Note: the PDK is modified. The flow below ran on ASAP7 with modified .lib files, in which the cells' delays, pin capacitances and power were randomly rescaled. The results are therefore not those of the original ASAP7. The other PDK files (.lef, .gds, wire RC) are unchanged.

### src/rtl/ps2_kbd_pkg.sv
// Shared types and constants for the PS/2 Set-2 keyboard event decoder:
// parser states, event record, prefix bytes, modifier/lock key codes.
package ps2_kbd_pkg;

  typedef enum logic [2:0] {
    ST_IDLE,
    ST_GOT_E0,
    ST_GOT_F0,
    ST_GOT_E0F0,
    ST_PAUSE_SKIP
  } parser_state_t;

  typedef struct packed {
    logic       brk;
    logic       ext;
    logic [7:0] code;
  } kbd_event_t;

  localparam logic [7:0] BYTE_E0 = 8'hE0;
  localparam logic [7:0] BYTE_F0 = 8'hF0;
  localparam logic [7:0] BYTE_E1 = 8'hE1;

  localparam logic [7:0] CODE_SHIFT_L = 8'h12;
  localparam logic [7:0] CODE_SHIFT_R = 8'h59;
  localparam logic [7:0] CODE_CTRL    = 8'h14;
  localparam logic [7:0] CODE_ALT     = 8'h11;
  localparam logic [7:0] CODE_GUI_L   = 8'h1F;
  localparam logic [7:0] CODE_GUI_R   = 8'h27;
  localparam logic [7:0] CODE_CAPS    = 8'h58;
  localparam logic [7:0] CODE_NUM     = 8'h77;
  localparam logic [7:0] CODE_SCROLL  = 8'h7E;

  localparam logic [2:0] MOD_LSHIFT = 3'd0;
  localparam logic [2:0] MOD_RSHIFT = 3'd1;
  localparam logic [2:0] MOD_LCTRL  = 3'd2;
  localparam logic [2:0] MOD_RCTRL  = 3'd3;
  localparam logic [2:0] MOD_LALT   = 3'd4;
  localparam logic [2:0] MOD_RALT   = 3'd5;
  localparam logic [2:0] MOD_LGUI   = 3'd6;
  localparam logic [2:0] MOD_RGUI   = 3'd7;

  localparam int LOCK_CAPS   = 0;
  localparam int LOCK_NUM    = 1;
  localparam int LOCK_SCROLL = 2;

  // Returns {hit, bit_index} for keys that drive a modifier bit.
  function automatic logic [3:0] mod_lookup(input logic ext, input logic [7:0] code);
    mod_lookup = 4'b0;
    case ({ext, code})
      {1'b0, CODE_SHIFT_L}: mod_lookup = {1'b1, MOD_LSHIFT};
      {1'b0, CODE_SHIFT_R}: mod_lookup = {1'b1, MOD_RSHIFT};
      {1'b0, CODE_CTRL}:    mod_lookup = {1'b1, MOD_LCTRL};
      {1'b1, CODE_CTRL}:    mod_lookup = {1'b1, MOD_RCTRL};
      {1'b0, CODE_ALT}:     mod_lookup = {1'b1, MOD_LALT};
      {1'b1, CODE_ALT}:     mod_lookup = {1'b1, MOD_RALT};
      {1'b1, CODE_GUI_L}:   mod_lookup = {1'b1, MOD_LGUI};
      {1'b1, CODE_GUI_R}:   mod_lookup = {1'b1, MOD_RGUI};
      default:              mod_lookup = 4'b0;
    endcase
  endfunction

  // One-hot toggle mask over {scroll, num, caps}.
  function automatic logic [2:0] lock_lookup(input logic ext, input logic [7:0] code);
    lock_lookup = 3'b0;
    if (code == CODE_CAPS)           lock_lookup[LOCK_CAPS]   = 1'b1;
    if (!ext && code == CODE_NUM)    lock_lookup[LOCK_NUM]    = 1'b1;
    if (!ext && code == CODE_SCROLL) lock_lookup[LOCK_SCROLL] = 1'b1;
  endfunction

endpackage

### src/rtl/ps2_kbd_event_decoder_if.sv
// Byte input from ps2_host and the event output stream of the decoder.
// Handshake: an entry transfers on every clk edge where evt_valid && evt_ready;
// evt_valid/evt_data are held stable until that edge. rx_* are one-cycle strobes.
interface ps2_kbd_event_decoder_if;
  logic [7:0] rx_data;
  logic       rx_valid;
  logic       rx_error;
  logic [9:0] evt_data;
  logic       evt_valid;
  logic       evt_ready;

  modport slave  (input rx_data, rx_valid, rx_error, evt_ready,
                  output evt_data, evt_valid);
  modport master (output rx_data, rx_valid, rx_error, evt_ready,
                  input evt_data, evt_valid);
endinterface

### src/rtl/kbd_event_fifo.sv
// Synchronous FIFO of kbd_event_t; push is accepted when not full or when a
// pop happens on the same edge. Head reads as zero while empty.
module kbd_event_fifo
  import ps2_kbd_pkg::*;
#(
  parameter int DEPTH = 8
) (
  input  logic                     clk,
  input  logic                     reset,
  input  logic                     push,
  input  kbd_event_t               push_data,
  input  logic                     pop,
  output kbd_event_t               pop_data,
  output logic                     full,
  output logic                     empty,
  output logic [$clog2(DEPTH):0]   count
);
  localparam int AW = $clog2(DEPTH);
  localparam int CW = AW + 1;

  kbd_event_t    mem [DEPTH];
  logic [AW-1:0] wr_ptr;
  logic [AW-1:0] rd_ptr;
  logic          do_push;
  logic          do_pop;

  assign full    = (count == CW'(DEPTH));
  assign empty   = (count == '0);
  assign do_pop  = pop && !empty;
  assign do_push = push && (!full || do_pop);
  assign pop_data = empty ? '0 : mem[rd_ptr];

  always_ff @(posedge clk) begin
    if (reset) begin
      wr_ptr <= '0;
      rd_ptr <= '0;
      count  <= '0;
    end else begin
      if (do_push) wr_ptr <= wr_ptr + 1'b1;
      if (do_pop)  rd_ptr <= rd_ptr + 1'b1;
      count <= count + CW'(do_push) - CW'(do_pop);
    end
  end

  always_ff @(posedge clk) begin
    if (do_push) mem[wr_ptr] <= push_data;
  end
endmodule

### src/rtl/ps2_kbd_event_decoder.sv
// PS/2 Set-2 scan-code parser producing single key events into a FIFO, with
// modifier/lock tracking. Build option: PS2_TYPEMATIC_FILTER_EN drops repeats.
module ps2_kbd_event_decoder
  import ps2_kbd_pkg::*;
#(
  parameter int         FIFO_DEPTH     = 8,
  parameter int         TIMEOUT_CYCLES = 500000,
  parameter logic [7:0] PAUSE_CODE     = 8'hE1
) (
  input  logic                         clk,
  input  logic                         reset,
  ps2_kbd_event_decoder_if.slave       bus,
  output logic [7:0]                   modifiers,
  output logic [2:0]                   locks,
  output logic                         overflow,
  output logic                         seq_error,
  input  logic                         clear_status,
  output parser_state_t                dbg_state,
  output logic [$clog2(FIFO_DEPTH):0]  dbg_fifo_count
);
  localparam int TMO_W = $clog2(TIMEOUT_CYCLES);

  parser_state_t    state_q, state_d;
  logic [2:0]       skip_q, skip_d;
  logic [TMO_W-1:0] tmo_q, tmo_d;
  logic             raw_emit, is_pause, abort;
  kbd_event_t       raw_evt;

  always_comb begin
    state_d  = state_q;
    skip_d   = skip_q;
    tmo_d    = tmo_q;
    raw_emit = 1'b0;
    is_pause = 1'b0;
    abort    = 1'b0;
    raw_evt  = '0;
    if (bus.rx_error) begin
      state_d = ST_IDLE;
      skip_d  = '0;
      tmo_d   = '0;
      abort   = (state_q != ST_IDLE);
    end else if (bus.rx_valid) begin
      tmo_d = '0;
      unique case (state_q)
        ST_IDLE: begin
          if (bus.rx_data == BYTE_E0)      state_d = ST_GOT_E0;
          else if (bus.rx_data == BYTE_F0) state_d = ST_GOT_F0;
          else if (bus.rx_data == BYTE_E1) begin
            state_d = ST_PAUSE_SKIP;
            skip_d  = 3'd7;
          end else begin
            raw_emit = 1'b1;
            raw_evt  = '{brk: 1'b0, ext: 1'b0, code: bus.rx_data};
          end
        end
        ST_GOT_E0: begin
          if (bus.rx_data == BYTE_F0) state_d = ST_GOT_E0F0;
          else begin
            raw_emit = 1'b1;
            raw_evt  = '{brk: 1'b0, ext: 1'b1, code: bus.rx_data};
            state_d  = ST_IDLE;
          end
        end
        ST_GOT_F0: begin
          raw_emit = 1'b1;
          raw_evt  = '{brk: 1'b1, ext: 1'b0, code: bus.rx_data};
          state_d  = ST_IDLE;
        end
        ST_GOT_E0F0: begin
          raw_emit = 1'b1;
          raw_evt  = '{brk: 1'b1, ext: 1'b1, code: bus.rx_data};
          state_d  = ST_IDLE;
        end
        ST_PAUSE_SKIP: begin
          // The 7 bytes after E1 are swallowed; the last one yields Pause.
          skip_d = skip_q - 3'd1;
          if (skip_q == 3'd1) begin
            raw_emit = 1'b1;
            is_pause = 1'b1;
            raw_evt  = '{brk: 1'b0, ext: 1'b1, code: PAUSE_CODE};
            state_d  = ST_IDLE;
          end
        end
        default: state_d = ST_IDLE;
      endcase
    end else if (state_q != ST_IDLE) begin
      if (tmo_q == TMO_W'(TIMEOUT_CYCLES - 1)) begin
        state_d = ST_IDLE;
        skip_d  = '0;
        tmo_d   = '0;
        abort   = 1'b1;
      end else begin
        tmo_d = tmo_q + 1'b1;
      end
    end else begin
      tmo_d = '0;
    end
  end

  always_ff @(posedge clk) begin
    if (reset) begin
      state_q <= ST_IDLE;
      skip_q  <= '0;
      tmo_q   <= '0;
    end else begin
      state_q <= state_d;
      skip_q  <= skip_d;
      tmo_q   <= tmo_d;
    end
  end

  assign dbg_state = state_q;

  // Extended 12h/59h are the fake-shift wrappers around PrtSc and keypad keys.
  logic key_evt, is_repeat, push, evt_pop, drop, key_side;
  logic fifo_full, fifo_empty;
  logic [3:0] mod_sel;
  kbd_event_t head;

  assign key_evt = raw_emit && !(raw_evt.ext &&
                   (raw_evt.code == CODE_SHIFT_L || raw_evt.code == CODE_SHIFT_R));

`ifdef PS2_TYPEMATIC_FILTER_EN
  logic [511:0] held_q;
  // Pause never breaks, so it stays out of the held map.
  assign is_repeat = !raw_evt.brk && !is_pause && held_q[{raw_evt.ext, raw_evt.code}];
  always_ff @(posedge clk) begin
    if (reset) held_q <= '0;
    else if (key_evt && !is_pause) held_q[{raw_evt.ext, raw_evt.code}] <= !raw_evt.brk;
  end
`else
  assign is_repeat = 1'b0;
`endif

  assign push     = key_evt && !is_repeat;
  assign key_side = key_evt && !is_pause;
  assign mod_sel  = mod_lookup(raw_evt.ext, raw_evt.code);
  assign evt_pop  = bus.evt_valid && bus.evt_ready;
  assign drop     = push && fifo_full && !evt_pop;

  kbd_event_fifo #(.DEPTH(FIFO_DEPTH)) u_fifo (
    .clk       (clk),
    .reset     (reset),
    .push      (push),
    .push_data (raw_evt),
    .pop       (bus.evt_ready),
    .pop_data  (head),
    .full      (fifo_full),
    .empty     (fifo_empty),
    .count     (dbg_fifo_count)
  );

  assign bus.evt_valid = !fifo_empty;
  assign bus.evt_data  = head;

  always_ff @(posedge clk) begin
    if (reset) begin
      modifiers <= '0;
      locks     <= '0;
      overflow  <= 1'b0;
      seq_error <= 1'b0;
    end else begin
      if (key_side && mod_sel[3]) modifiers[mod_sel[2:0]] <= !raw_evt.brk;
      if (key_side && push && !raw_evt.brk)
        locks <= locks ^ lock_lookup(raw_evt.ext, raw_evt.code);
      if (drop)              overflow <= 1'b1;
      else if (clear_status) overflow <= 1'b0;
      if (abort)             seq_error <= 1'b1;
      else if (clear_status) seq_error <= 1'b0;
    end
  end
endmodule

### src/flat_wrapper.sv
// flat-port wrapper written by rule: the top's interface ports become plain ports
module ps2_kbd_event_decoder_flat import ps2_kbd_pkg::*;
#(
  parameter int         FIFO_DEPTH     = 8,
  parameter int         TIMEOUT_CYCLES = 500000,
  parameter logic [7:0] PAUSE_CODE     = 8'hE1
)
  (clk, reset, modifiers, locks, overflow, seq_error, clear_status, dbg_state, dbg_fifo_count, bus_rx_data, bus_rx_valid, bus_rx_error, bus_evt_ready, bus_evt_data, bus_evt_valid);
  ps2_kbd_event_decoder_if bus_i ();
  input  logic clk;
  input  logic reset;
  output logic [7:0] modifiers;
  output logic [2:0] locks;
  output logic overflow;
  output logic seq_error;
  input  logic clear_status;
  output parser_state_t dbg_state;
  output logic [$clog2(FIFO_DEPTH):0] dbg_fifo_count;
  input wire logic [$bits(bus_i.rx_data)-1:0] bus_rx_data;
  input wire logic [$bits(bus_i.rx_valid)-1:0] bus_rx_valid;
  input wire logic [$bits(bus_i.rx_error)-1:0] bus_rx_error;
  input wire logic [$bits(bus_i.evt_ready)-1:0] bus_evt_ready;
  output wire logic [$bits(bus_i.evt_data)-1:0] bus_evt_data;
  output wire logic [$bits(bus_i.evt_valid)-1:0] bus_evt_valid;
  assign bus_i.rx_data = bus_rx_data;
  assign bus_i.rx_valid = bus_rx_valid;
  assign bus_i.rx_error = bus_rx_error;
  assign bus_i.evt_ready = bus_evt_ready;
  assign bus_evt_data = bus_i.evt_data;
  assign bus_evt_valid = bus_i.evt_valid;
  ps2_kbd_event_decoder #(.FIFO_DEPTH(FIFO_DEPTH), .TIMEOUT_CYCLES(TIMEOUT_CYCLES), .PAUSE_CODE(PAUSE_CODE)) u_core (.clk(clk), .reset(reset), .bus(bus_i), .modifiers(modifiers), .locks(locks), .overflow(overflow), .seq_error(seq_error), .clear_status(clear_status), .dbg_state(dbg_state), .dbg_fifo_count(dbg_fifo_count));
endmodule
### config.mk
export PLATFORM = asap7
export DESIGN_NAME = ps2_kbd_event_decoder_flat
export DESIGN_NICKNAME = d
export VERILOG_FILES = /design/src/rtl/ps2_kbd_pkg.sv /design/src/rtl/ps2_kbd_event_decoder_if.sv /design/src/rtl/kbd_event_fifo.sv /design/src/rtl/ps2_kbd_event_decoder.sv /design/src/flat_wrapper.sv
export SDC_FILE = /design/constraint.sdc
export NUM_CORES = 1
export LEC_CHECK = 0
export BC_NLDM_LIB_FILES = /design/modified/asap7sc7p5t_AO_RVT_FF_nldm_211120.lib /design/modified/asap7sc7p5t_INVBUF_RVT_FF_nldm_220122.lib /design/modified/asap7sc7p5t_OA_RVT_FF_nldm_211120.lib /design/modified/asap7sc7p5t_SIMPLE_RVT_FF_nldm_211120.lib /design/modified/asap7sc7p5t_SEQ_RVT_FF_nldm_220123.lib
export BUFFER_PORTS_ARGS = -buffer_cell BUFx2_ASAP7_75t_R
export CORE_ASPECT_RATIO = 1.5
export CORE_MARGIN = 2
export CORE_UTILIZATION = 45
export CORNER = BC
export CTS_CLUSTER_DIAMETER = 30
export DETAILED_ROUTE_END_ITERATION = 16
export PLACE_DENSITY = 0.66
export REMOVE_ABC_BUFFERS = 1
export SLEW_MARGIN = 30
export SYNTH_ARGS = -nofsm -noshare
export SYNTH_HDL_FRONTEND = slang
export SYNTH_SLANG_ARGS = --single-unit
### constraint.sdc
# times in ps, capacitances in fF
create_clock -name clk -period 247 [get_ports clk]
set_input_delay 0 -clock clk [delete_from_list [all_inputs] [get_ports clk]]
set_output_delay 0 -clock clk [all_outputs]
set_load 10 [all_outputs]
### asap7_excerpts/config.mk
# From asap7/config.mk (excerpt)
# The design's config.mk overrides what is set with ?=.
export DONT_USE_CELLS          = *x1p*_ASAP7* *xp*_ASAP7*
export DONT_USE_CELLS          += SDF* ICG*
export PLACE_DENSITY ?= 0.60
export MIN_ROUTING_LAYER       ?= M2
export MIN_CLK_ROUTING_LAYER   ?= M4
export MAX_ROUTING_LAYER       ?= M7
### asap7_excerpts/tech.lef
# From asap7/lef/asap7_tech_1x_201209.lef (excerpt)
LAYER M1
  TYPE ROUTING ;
  DIRECTION VERTICAL ;
  PITCH 0.036 ;
  WIDTH 0.018 ;
END M1
LAYER M2
  TYPE ROUTING ;
  DIRECTION HORIZONTAL ;
  WIDTH 0.018 ;
  PITCH 0.045 0.036 ;
END M2
LAYER M3
  TYPE ROUTING ;
  DIRECTION VERTICAL ;
  PITCH 0.036 ;
  WIDTH 0.018 ;
END M3
LAYER M4
  TYPE ROUTING ;
  DIRECTION HORIZONTAL ;
  PITCH 0.048 ;
  WIDTH 0.024 ;
END M4
LAYER M5
  TYPE ROUTING ;
  DIRECTION VERTICAL ;
  PITCH 0.048 ;
  WIDTH 0.024 ;
END M5
LAYER M6
  TYPE ROUTING ;
  DIRECTION HORIZONTAL ;
  PITCH 0.064 ;
  WIDTH 0.032 ;
END M6
LAYER M7
  TYPE ROUTING ;
  DIRECTION VERTICAL ;
  PITCH 0.064 ;
  WIDTH 0.032 ;
  TYPE ROUTING ;
  DIRECTION VERTICAL ;
END M7
# From asap7/lef/asap7sc7p5t_28_R_1x_220121a.lef (excerpt)
SITE asap7sc7p5t
  CLASS CORE ;
  SIZE 0.054 BY 0.270 ;
END asap7sc7p5t
### asap7_excerpts/setRC.tcl
# From asap7/setRC.tcl (excerpt)
# Resistance in kohm and capacitance in fF, per um of wire. Final timing uses extracted values instead.
set_layer_rc -layer M2 -resistance 4.62311E-02 -capacitance 1.84542E-01
set_layer_rc -layer M3 -resistance 3.63251E-02 -capacitance 1.53955E-01
set_layer_rc -layer M4 -resistance 2.03083E-02 -capacitance 1.89434E-01
set_layer_rc -layer M5 -resistance 1.93005E-02 -capacitance 1.71593E-01
set_layer_rc -layer M6 -resistance 1.18619E-02 -capacitance 1.76146E-01
set_layer_rc -layer M7 -resistance 1.25311E-02 -capacitance 1.47030E-01
set_wire_rc -signal -resistance 3.23151E-02 -capacitance 1.73323E-01
set_wire_rc -clock -resistance 5.13971E-02 -capacitance 1.44549E-01
### asap7_excerpts/modified/cells.lib
/* modified .lib: these are not the original PDK's values */
/* An excerpt, not the whole library; the values are the modified ones that the flow read. It holds,
   for a selection of cell families, the type with the most total area after synthesis. Some cells
   of the worst setup path after synthesis are included. Some of that path's arcs have their delay
   table, with only the index points near the path's slews and loads. Of an arc's conditions, only
   those that set its delay on the path are kept. Further tables are examples, with their first few
   index points only. Units and nominal conditions, the same in each file, are given once. Other
   cells, attributes and tables are omitted. */
/* /design/modified/asap7sc7p5t_AO_RVT_FF_nldm_211120.lib (modified) */
library (asap7sc7p5t_AO_RVT_FF_nldm_211120) {
  delay_model : table_lookup;
  capacitive_load_unit (1,ff);
  leakage_power_unit : "1pW";
  time_unit : "1ps";
  voltage_unit : "1V";
  nom_voltage : 0.77;
  lu_table_template (delay_template_7x7_x1) {
    variable_1 : input_net_transition;
    variable_2 : total_output_net_capacitance;
  }
  cell (AO21x1_ASAP7_75t_R) {
    area : 0.08748;
    leakage_power () {
      value : 81.1949;
    }
    pin (Y) {
      direction : output;
      function : "(A1 * A2) + (B)";
      timing () {
        related_pin : "A1";
        timing_sense : positive_unate;
        timing_type : combinational;
        cell_fall (delay_template_7x7_x1) {
          index_1 ("5, 10");
          index_2 ("0.72, 1.44");
          values ( \
            "11.6908, 13.4817", \
            "12.9147, 14.7045" \
          );
        }
      }
    }
    pin (A1) {
      direction : input;
      capacitance : 0.508407;
    }
    pin (A2) {
      direction : input;
      capacitance : 0.520022;
    }
    pin (B) {
      direction : input;
      capacitance : 0.52026;
    }
  }
}
/* /design/modified/asap7sc7p5t_INVBUF_RVT_FF_nldm_220122.lib (modified) */
library (asap7sc7p5t_INVBUF_RVT_FF_nldm_211120) {
  lu_table_template (delay_template_7x7_x1) {
    variable_1 : input_net_transition;
    variable_2 : total_output_net_capacitance;
  }
  cell (BUFx2_ASAP7_75t_R) {
    area : 0.0729;
    leakage_power () {
      value : 42.6195;
    }
    pin (Y) {
      direction : output;
      function : "A";
      timing () {
        related_pin : "A";
        timing_sense : positive_unate;
        timing_type : combinational;
        cell_rise (delay_template_7x7_x1) {
          index_1 ("5, 10");
          index_2 ("1.44, 2.88");
          values ( \
            "13.0897, 15.4487", \
            "14.6625, 17.0155" \
          );
        }
      }
    }
    pin (A) {
      direction : input;
      capacitance : 0.386618;
    }
  }
  cell (INVx1_ASAP7_75t_R) {
    area : 0.04374;
    leakage_power () {
      value : 32.9424;
    }
    pin (Y) {
      direction : output;
      function : "!A";
      timing () {
        related_pin : "A";
        timing_sense : negative_unate;
        timing_type : combinational;
        cell_fall (delay_template_7x7_x1) {
          index_1 ("5, 10, 20");
          index_2 ("11.52, 23.04, 46.08");
          values ( \
            "20.7936, 39.3889, 76.6206", \
            "21.879, 40.4715, 77.6769", \
            "24.1048, 42.7251, 79.9274" \
          );
        }
      }
    }
    pin (A) {
      direction : input;
      capacitance : 0.615344;
    }
  }
}
/* /design/modified/asap7sc7p5t_OA_RVT_FF_nldm_211120.lib (modified) */
library (asap7sc7p5t_OA_RVT_FF_nldm_211120) {
  lu_table_template (delay_template_7x7_x1) {
    variable_1 : input_net_transition;
    variable_2 : total_output_net_capacitance;
  }
  power_lut_template (power_template_7x7_x1) {
    variable_1 : input_transition_time;
    variable_2 : total_output_net_capacitance;
  }
  cell (OA211x2_ASAP7_75t_R) {
    area : 0.11664;
    leakage_power () {
      value : 109.87;
    }
    pin (Y) {
      direction : output;
      function : "(A1 * B * C) + (A2 * B * C)";
      internal_power () {
        related_pin : "C";
        when : "(!A1 * A2 * B)";
        rise_power (power_template_7x7_x1) {
          index_1 ("5, 10");
          index_2 ("1.44, 2.88");
          values ( \
            "0.24429, 0.250676", \
            "0.242024, 0.248194" \
          );
        }
      }
    }
    pin (A1) {
      direction : input;
      capacitance : 0.487049;
    }
    pin (A2) {
      direction : input;
      capacitance : 0.513377;
    }
    pin (B) {
      direction : input;
      capacitance : 0.393315;
    }
    pin (C) {
      direction : input;
      capacitance : 0.402535;
    }
  }
  cell (OA31x2_ASAP7_75t_R) {
    area : 0.2187;
    pin (Y) {
      direction : output;
      function : "(A1 * B1) + (A2 * B1) + (A3 * B1)";
      timing () {
        related_pin : "A3";
        timing_sense : positive_unate;
        timing_type : combinational;
        cell_fall (delay_template_7x7_x1) {
          index_1 ("5, 10");
          index_2 ("1.44, 2.88");
          values ( \
            "15.7561, 18.1581", \
            "16.9451, 19.3427" \
          );
        }
      }
    }
    pin (A1) {
      direction : input;
      capacitance : 0.879173;
    }
    pin (A2) {
      direction : input;
      capacitance : 0.883049;
    }
    pin (A3) {
      direction : input;
      capacitance : 1.04282;
    }
    pin (B1) {
      direction : input;
      capacitance : 0.500548;
    }
  }
}
/* /design/modified/asap7sc7p5t_SIMPLE_RVT_FF_nldm_211120.lib (modified) */
library (asap7sc7p5t_SIMPLE_RVT_FF_nldm_250407) {
  lu_table_template (delay_template_7x7) {
    variable_1 : input_net_transition;
    variable_2 : total_output_net_capacitance;
  }
  power_lut_template (power_template_7x7) {
    variable_1 : input_transition_time;
    variable_2 : total_output_net_capacitance;
  }
  cell (AND3x1_ASAP7_75t_R) {
    area : 0.08748;
    cell_leakage_power : 39.3342;
    leakage_power () {
      value : 39.3342;
    }
    pin (Y) {
      direction : output;
      function : "(A * B * C)";
    }
    pin (A) {
      direction : input;
      capacitance : 0.483458;
    }
    pin (B) {
      direction : input;
      capacitance : 0.453211;
    }
    pin (C) {
      direction : input;
      capacitance : 0.477609;
    }
  }
  cell (AND5x1_ASAP7_75t_R) {
    area : 0.11664;
    pin (Y) {
      direction : output;
      function : "(A * B * C * D * E)";
      timing () {
        related_pin : "B";
        timing_sense : positive_unate;
        timing_type : combinational;
        cell_fall (delay_template_7x7) {
          index_1 ("5, 10");
          index_2 ("5.76, 11.52");
          values ( \
            "19.6919, 29.7302", \
            "21.0008, 31.0447" \
          );
        }
      }
    }
    pin (A) {
      direction : input;
      capacitance : 0.418678;
    }
    pin (B) {
      direction : input;
      capacitance : 0.385569;
    }
    pin (C) {
      direction : input;
      capacitance : 0.384523;
    }
    pin (D) {
      direction : input;
      capacitance : 0.384285;
    }
    pin (E) {
      direction : input;
      capacitance : 0.4147;
    }
  }
  cell (FAx1_ASAP7_75t_R) {
    area : 0.20412;
    cell_leakage_power : 79.9865;
    leakage_power () {
      value : 79.9865;
    }
    pin (CON) {
      direction : output;
      function : "(!A * !B) + (!A * !CI) + (!B * !CI)";
      timing () {
        related_pin : "CI";
        timing_sense : negative_unate;
        timing_type : combinational;
        when : "(!A * B)";
        cell_rise (delay_template_7x7) {
          index_1 ("5, 10, 20");
          index_2 ("0.72, 1.44");
          values ( \
            "9.70186, 12.497", \
            "10.7281, 13.5414", \
            "12.947, 15.7476" \
          );
        }
      }
    }
    pin (SN) {
      direction : output;
      function : "(A * B * !CI) + (A * !B * CI) + (!A * B * CI) + (!A * !B * !CI)";
    }
    pin (A) {
      direction : input;
      capacitance : 2.02285;
    }
    pin (B) {
      direction : input;
      capacitance : 2.21956;
    }
    pin (CI) {
      direction : input;
      capacitance : 1.63478;
    }
  }
  cell (NAND2x1_ASAP7_75t_R) {
    area : 0.08748;
    cell_leakage_power : 64.2601;
    leakage_power () {
      value : 64.2601;
    }
    pin (Y) {
      direction : output;
      function : "(!A) + (!B)";
      timing () {
        related_pin : "A";
        timing_sense : negative_unate;
        timing_type : combinational;
        cell_rise (delay_template_7x7) {
          index_1 ("5, 10, 20");
          index_2 ("0.72, 1.44");
          values ( \
            "8.84063, 11.1232", \
            "10.7091, 13.0053", \
            "14.0155, 16.7476" \
          );
        }
      }
      internal_power () {
        related_pin : "B";
        rise_power (power_template_7x7) {
          index_1 ("5, 10, 20");
          index_2 ("0.72, 1.44");
          values ( \
            "0.292661, 0.319973", \
            "0.266924, 0.29062", \
            "0.257825, 0.272001" \
          );
        }
      }
    }
    pin (A) {
      direction : input;
      capacitance : 0.776866;
    }
    pin (B) {
      direction : input;
      capacitance : 0.777996;
    }
  }
  cell (NOR2x1_ASAP7_75t_R) {
    area : 0.08748;
    cell_leakage_power : 32.5698;
    leakage_power () {
      value : 32.5698;
    }
    pin (Y) {
      direction : output;
      function : "(!A * !B)";
      timing () {
        related_pin : "A";
        timing_sense : negative_unate;
        timing_type : combinational;
        cell_rise (delay_template_7x7) {
          index_1 ("5, 10");
          index_2 ("0.72, 1.44, 2.88");
          values ( \
            "8.10003, 10.3552, 14.766", \
            "9.55497, 11.8821, 16.315" \
          );
        }
      }
    }
    pin (A) {
      direction : input;
      capacitance : 0.99139;
    }
    pin (B) {
      direction : input;
      capacitance : 1.00481;
    }
  }
  cell (OR3x1_ASAP7_75t_R) {
    area : 0.08748;
    cell_leakage_power : 61.1576;
    leakage_power () {
      value : 61.1576;
    }
    pin (Y) {
      direction : output;
      function : "(A) + (B) + (C)";
      timing () {
        related_pin : "A";
        timing_sense : positive_unate;
        timing_type : combinational;
        cell_fall (delay_template_7x7) {
          index_1 ("40, 80");
          index_2 ("0.72, 1.44, 2.88");
          values ( \
            "23.8799, 26.2553, 30.1878", \
            "29.8403, 32.2637, 36.2243" \
          );
        }
      }
    }
    pin (A) {
      direction : input;
      capacitance : 0.522956;
    }
    pin (B) {
      direction : input;
      capacitance : 0.49055;
    }
    pin (C) {
      direction : input;
      capacitance : 0.517014;
    }
  }
  cell (XNOR2x2_ASAP7_75t_R) {
    area : 0.16038;
    cell_leakage_power : 104.968;
    leakage_power () {
      value : 104.968;
    }
    pin (Y) {
      direction : output;
      function : "(A * B) + (!A * !B)";
      timing () {
        related_pin : "B";
        timing_sense : negative_unate;
        timing_type : combinational;
        when : "!A";
        cell_fall (delay_template_7x7) {
          index_1 ("10, 20");
          index_2 ("1.44, 2.88, 5.76");
          values ( \
            "25.7601, 28.3497, 32.6001", \
            "27.6704, 30.2613, 34.5213" \
          );
        }
      }
    }
    pin (A) {
      direction : input;
      capacitance : 0.833325;
    }
    pin (B) {
      direction : input;
      capacitance : 0.781042;
    }
  }
}
/* /design/modified/asap7sc7p5t_SEQ_RVT_FF_nldm_220123.lib (modified) */
library (asap7sc7p5t_SEQ_RVT_FF_nldm_220123) {
  lu_table_template (delay_template_7x7) {
    variable_1 : input_net_transition;
    variable_2 : total_output_net_capacitance;
  }
  power_lut_template (passive_power_template_7x1) {
    variable_1 : input_transition_time;
  }
  cell (DFFHQNx1_ASAP7_75t_R) {
    area : 0.2916;
    leakage_power () {
      value : 141.656;
    }
    pin (QN) {
      direction : output;
      function : "IQN";
      timing () {
        related_pin : "CLK";
        timing_sense : non_unate;
        timing_type : rising_edge;
        cell_rise (delay_template_7x7) {
          index_1 ("5, 10, 20");
          index_2 ("0.72, 1.44");
          values ( \
            "24.3035, 26.7021", \
            "25.436, 27.8059", \
            "27.282, 29.682" \
          );
        }
      }
    }
    pin (CLK) {
      direction : input;
      capacitance : 0.401948;
      internal_power () {
        when : "(!D * !QN)";
        fall_power (passive_power_template_7x1) {
          index_1 ("5, 10");
          values ( \
            "0.656944, 0.651641" \
          );
        }
      }
    }
    pin (D) {
      direction : input;
      capacitance : 0.478439;
    }
    ff (IQN,IQNN) {
      clocked_on : "CLK";
      next_state : "!D";
    }
  }
}
The following results are with the modified .lib, not the original.
# Use of the excerpt's cells after synthesis
# synth_cell_usage
cell	n	total_area_um2
DFFHQNx1	131	38.200
NAND2x1	121	10.585
OA211x2	51	5.949
OR3x1	49	4.287
NOR2x1	45	3.937
AND3x1	44	3.849
AO21x1	42	3.674
INVx1	84	3.674
BUFx2	48	3.499
XNOR2x2	9	1.443
OA31x2	4	0.875
FAx1	1	0.204
AND5x1	1	0.117
other types (18)	173	18.648
total	803	98.940

# Slew, load and delay along the worst setup path after synthesis
# No wires, ideal clock.
# synth_path_start
path_type	reg-to-reg
launch_clk_at_ps	0.0
# synth_arcs
cell	pins	edge_in_out	input_transition_ps	output_load_fF	arc_delay_ps
DFFHQNx1	CLK->QN	rise->rise	0.0	0.39	22.0
BUFx2	A->Y	rise->rise	7.5	2.45	15.5
INVx1	A->Y	rise->fall	10.7	13.41	25.1
OR3x1	A->Y	fall->fall	46.6	0.56	24.3
OA21x2	A1->Y	fall->fall	7.8	0.89	15.8
BUFx6f	A->Y	fall->fall	6.4	5.72	14.0
AO21x1	A1->Y	fall->fall	8.4	0.89	13.0
BUFx6f	A->Y	fall->fall	6.8	5.54	14.1
AND5x1	B->Y	fall->fall	8.3	2.05	14.1
OA31x2	A3->Y	fall->fall	10.0	1.14	16.4
AO21x1	B->Y	fall->fall	8.4	1.13	13.9
AND2x2	B->Y	fall->fall	7.6	1.63	11.3
FAx1	CI->CON	fall->rise	6.6	0.78	10.3
XNOR2x2	B->Y	rise->fall	19.5	0.71	26.3
XNOR2x2	B->Y	fall->rise	6.8	0.43	19.2
AND2x2	B->Y	rise->rise	6.2	0.48	9.9
# synth_path_end
arrival_time_ps	265.3
required_time_ps	236.3
setup_slack_ps	-28.9

The following results are with the modified .lib, not the original.
==> impl_results.md <==
- Status: complete, but fails checks
- Failing checks: negative setup slack
- Antenna Nets Post-Route: 0
- Fin crit share: 103%
- Crit end category: register
- Final net count: around 940
- Avg Inst Size Synth: 0.123 sq um
- Number of port buffers: 44
- Worst R2R Start: u_core.dbg_state[2]$_SDFFE_PP0P_
- Sink Count: 131
- Routed wire length: 2140 um
- H-tree depth: 4
- Avg Vias per Cell: 6.78
- ANT cells: 0
- Crit path from: u_core.dbg_state[2]$_SDFFE_PP0P_
- Min Tclk post-route: 253 ps
- Worst VDD drop: about 7 mV
- Startpoint types: register
- Horiz. Die Dim: approximately 16 um
- FMAX: slightly below 4 GHz
- Count of different cell masters after synthesis: 31
- CTS clk-pin slew, worst paths: 11 ps
- Die area: about 360 sq um
- Fill cells: 1067
- Primary FF master, synth: DFFHQNx1
- Pwr dens: 25400 nW/um^2
- Bufs on Longest Clock Path: 2
- YS warnings: 1
- Rows: 66
- Global-route wire length before repair: 3260 um
- Final Core Density: a little under three fifths
- Final max-slew violation count: 0
- Arrival @ worst endpoint: around 300 ps
- TNS Setup: -131 ps
- Layout cell share with drive strength beyond 1: 40.8%
- Final Hold Vio Count: 0
- Worst Path Required: around 290 ps
- DRC: 0
- Worst Skew: 3.26 ps
- Vias in the first global route: 6792
- Crit Path Max Fanout: 7
- GP Congestion: 0.548
- Register area share after synthesis: 38.6%
- R2R setup slack: -6 ps
- Post-DP HPWL: 1520 um
- Relative slew slack: 80.0%
- Largest net degree at the start of global routing: 40
- Setup violators final: 41
- Post-DR wirelength/cell: 2.00 um
- Critical path type: register to register
- Dpl cells: about 990
- Post-Syn Area: approximately 100 sq um
- Final WS setup: -6.44 ps
- I/O pin count: 45
- Area grow syn2layout: 21.0%
- Worst-margin pin slew: 63.9 ps
- FF+latch area: between 30 and 40 sq um
- RSZ-0062 raised after global routing: true
- GRT overflow: 0
- Die Y: 22.2 um
- Cells after Synth: 803
- Max_cap viols: 0
- Worst-Skew Late Latency: between 50 and 60 ps
- Core area: 215 sq um
- Min-delay worst type: primary input to register
- Via count: approximately 7200
- Layout Cells excl Fill: 1068
- Clk root buf: BUFx4
- First-pass iteration count of the detailed router: 3
- Yosys reg bits: 131
- Final hold slack: 4.47 ps
- Area of the multi-input gates: 53.7 sq um
- Hold path startpoint: bus_rx_valid
- Share of flip-flops with an asynchronous set or reset: 0%
- TritonCTS Buffers: 17
- Initial Util: a little under half
- Leakage: 66.7 nW
- Overall routing resource usage: 7.01%
- CTS tree: built
- 1st-iter DRT viols: approximately 130
-- what timing repair did --
action / CTS / global route
hold endpoints to repair: 69 / 0
setup buffers: 4 / 10
cloned: 0 / 6
hold buffers: 31 / 0
pin swaps: 0 / 8
gates resized for setup: 3 / 42
endpoints found under the setup margin: 19 / 53
-- state kept, by name, summed over array words and instances, names as in the netlist, named ones only --
register	cells
u_core.seq_error	1
u_core.dbg_state	3
u_core.u_fifo.count	4
u_core.u_fifo.mem	80
u_core.locks	3
u_core.tmo_q	19
u_core.modifiers	8
u_core.u_fifo.wr_ptr	3
u_core.overflow	1
u_core.u_fifo.rd_ptr	3
u_core.skip_q	3
-- per-stage QoR --
step           setup WS [ps]  area (sq um)  total power, mW
6_report               -6.44           120             3.04
5_1_grt                -10.9           120             3.13
4_1_cts                -1.46           116             3.03
3_5_place_dp           -6.80           108             1.96
3_3_place_gp           -4.06           108             1.95
2_1_floorplan          -62.5          94.0             1.76
-- path summary, 6_finish.rpt --
path | endpoint | cells past startpoint
max reg2reg | u_core.u_fifo.mem[1][7]$_DFFE_PP_ | 11
min reg2reg | u_core.u_fifo.wr_ptr[2]$_SDFFE_PP0P_ | 1
min | u_core.tmo_q[4]$_SDFF_PP0_ | 5
max | u_core.u_fifo.mem[1][7]$_DFFE_PP_ | 11
-- critical path, stage by stage, from the launching register on --
cell,delay [ps]
DFFHQNx1,32
BUFx3,16
AND3x1,14
OA31x2,23
AOI21x1,12
AO21x1,17
AND5x2,17
OR4x1,34
OR4x1,34
BUFx6f,20
NAND2x1,9
OA21x2,15
-- final cells by class --
type / instances / share of cell area, %
repair buffers: 161 / 12.0
clock buffers: 25 / 4.45
flip-flops and latches: 131 / 31.9
inverters: 84 / 3.07
well taps: 132 / 3.22
multi-input cells: 528 / 44.9
clock inverters: 7 / 0.451
-- cells in the mapped netlist (all sizes together), types with 10 or more instances --
| library cell | number | area (sq um) |
|---|---|---|
| INV | 84 | 3.67 |
| NOR2 | 45 | 3.94 |
| AND3 | 44 | 3.85 |
| BUF | 60 | 4.99 |
| OR3 | 49 | 4.29 |
| NAND2 | 122 | 10.7 |
| OA21 | 55 | 5.61 |
| OR2 | 10 | 0.875 |
| OA211 | 51 | 5.95 |
| AND2 | 24 | 2.10 |
| DFFHQN | 131 | 38.2 |
| AND4 | 14 | 1.43 |
| AO21 | 42 | 3.67 |
| OR4 | 21 | 2.14 |
-- cell usage in the layout (no fill, tap or decap), types with 14 or more instances in the layout --
cell | netlist | final
OR4x1 | 21 | 21
BUFx3 | 4 | 59
NAND2x1 | 121 | 102
OA21x2 | 55 | 55
BUFx10 | 0 | 16
INVx1 | 84 | 84
OR3x1 | 49 | 48
DFFHQNx1 | 131 | 128
NAND2x2 | 1 | 20
AND2x2 | 24 | 23
AO21x1 | 42 | 42
BUFx2 | 48 | 78
AND4x1 | 14 | 14
BUFx6f | 7 | 24
NOR2x1 | 45 | 40
AND3x1 | 44 | 44
OA211x2 | 51 | 51
-- metal layers --
layer | track usage [%] | routed length (um) | vias to the layer above
M5 | 2.04 | 49 | 0
M1 | - | - | 2940
M4 | 1.79 | 128 | 47
M2 | 13.6 | 762 | 3944
M7 | 0 | 0 | -
M6 | 0 | 0 | 0
M3 | 16.2 | 1200 | 315
-- power by group --
group | switching [mW] | internal, mW
combinational | 0.507 | 0.505
sequential | 0.0864 | 0.884
clock | 0.281 | 0.782
-- cell families (layout without fill, tap and decap cells) --
family	after synthesis	count (layout)	share of synthesized area [%]
fa+ha+maj	1	1	0.206
compound gates	172	172	18.8
buf+inv	144	277	8.75
flops	131	131	38.6
xor+xnor	13	13	2.11
simple gates	342	342	31.5
No activity file was read; power rests on OpenSTA's default activity.
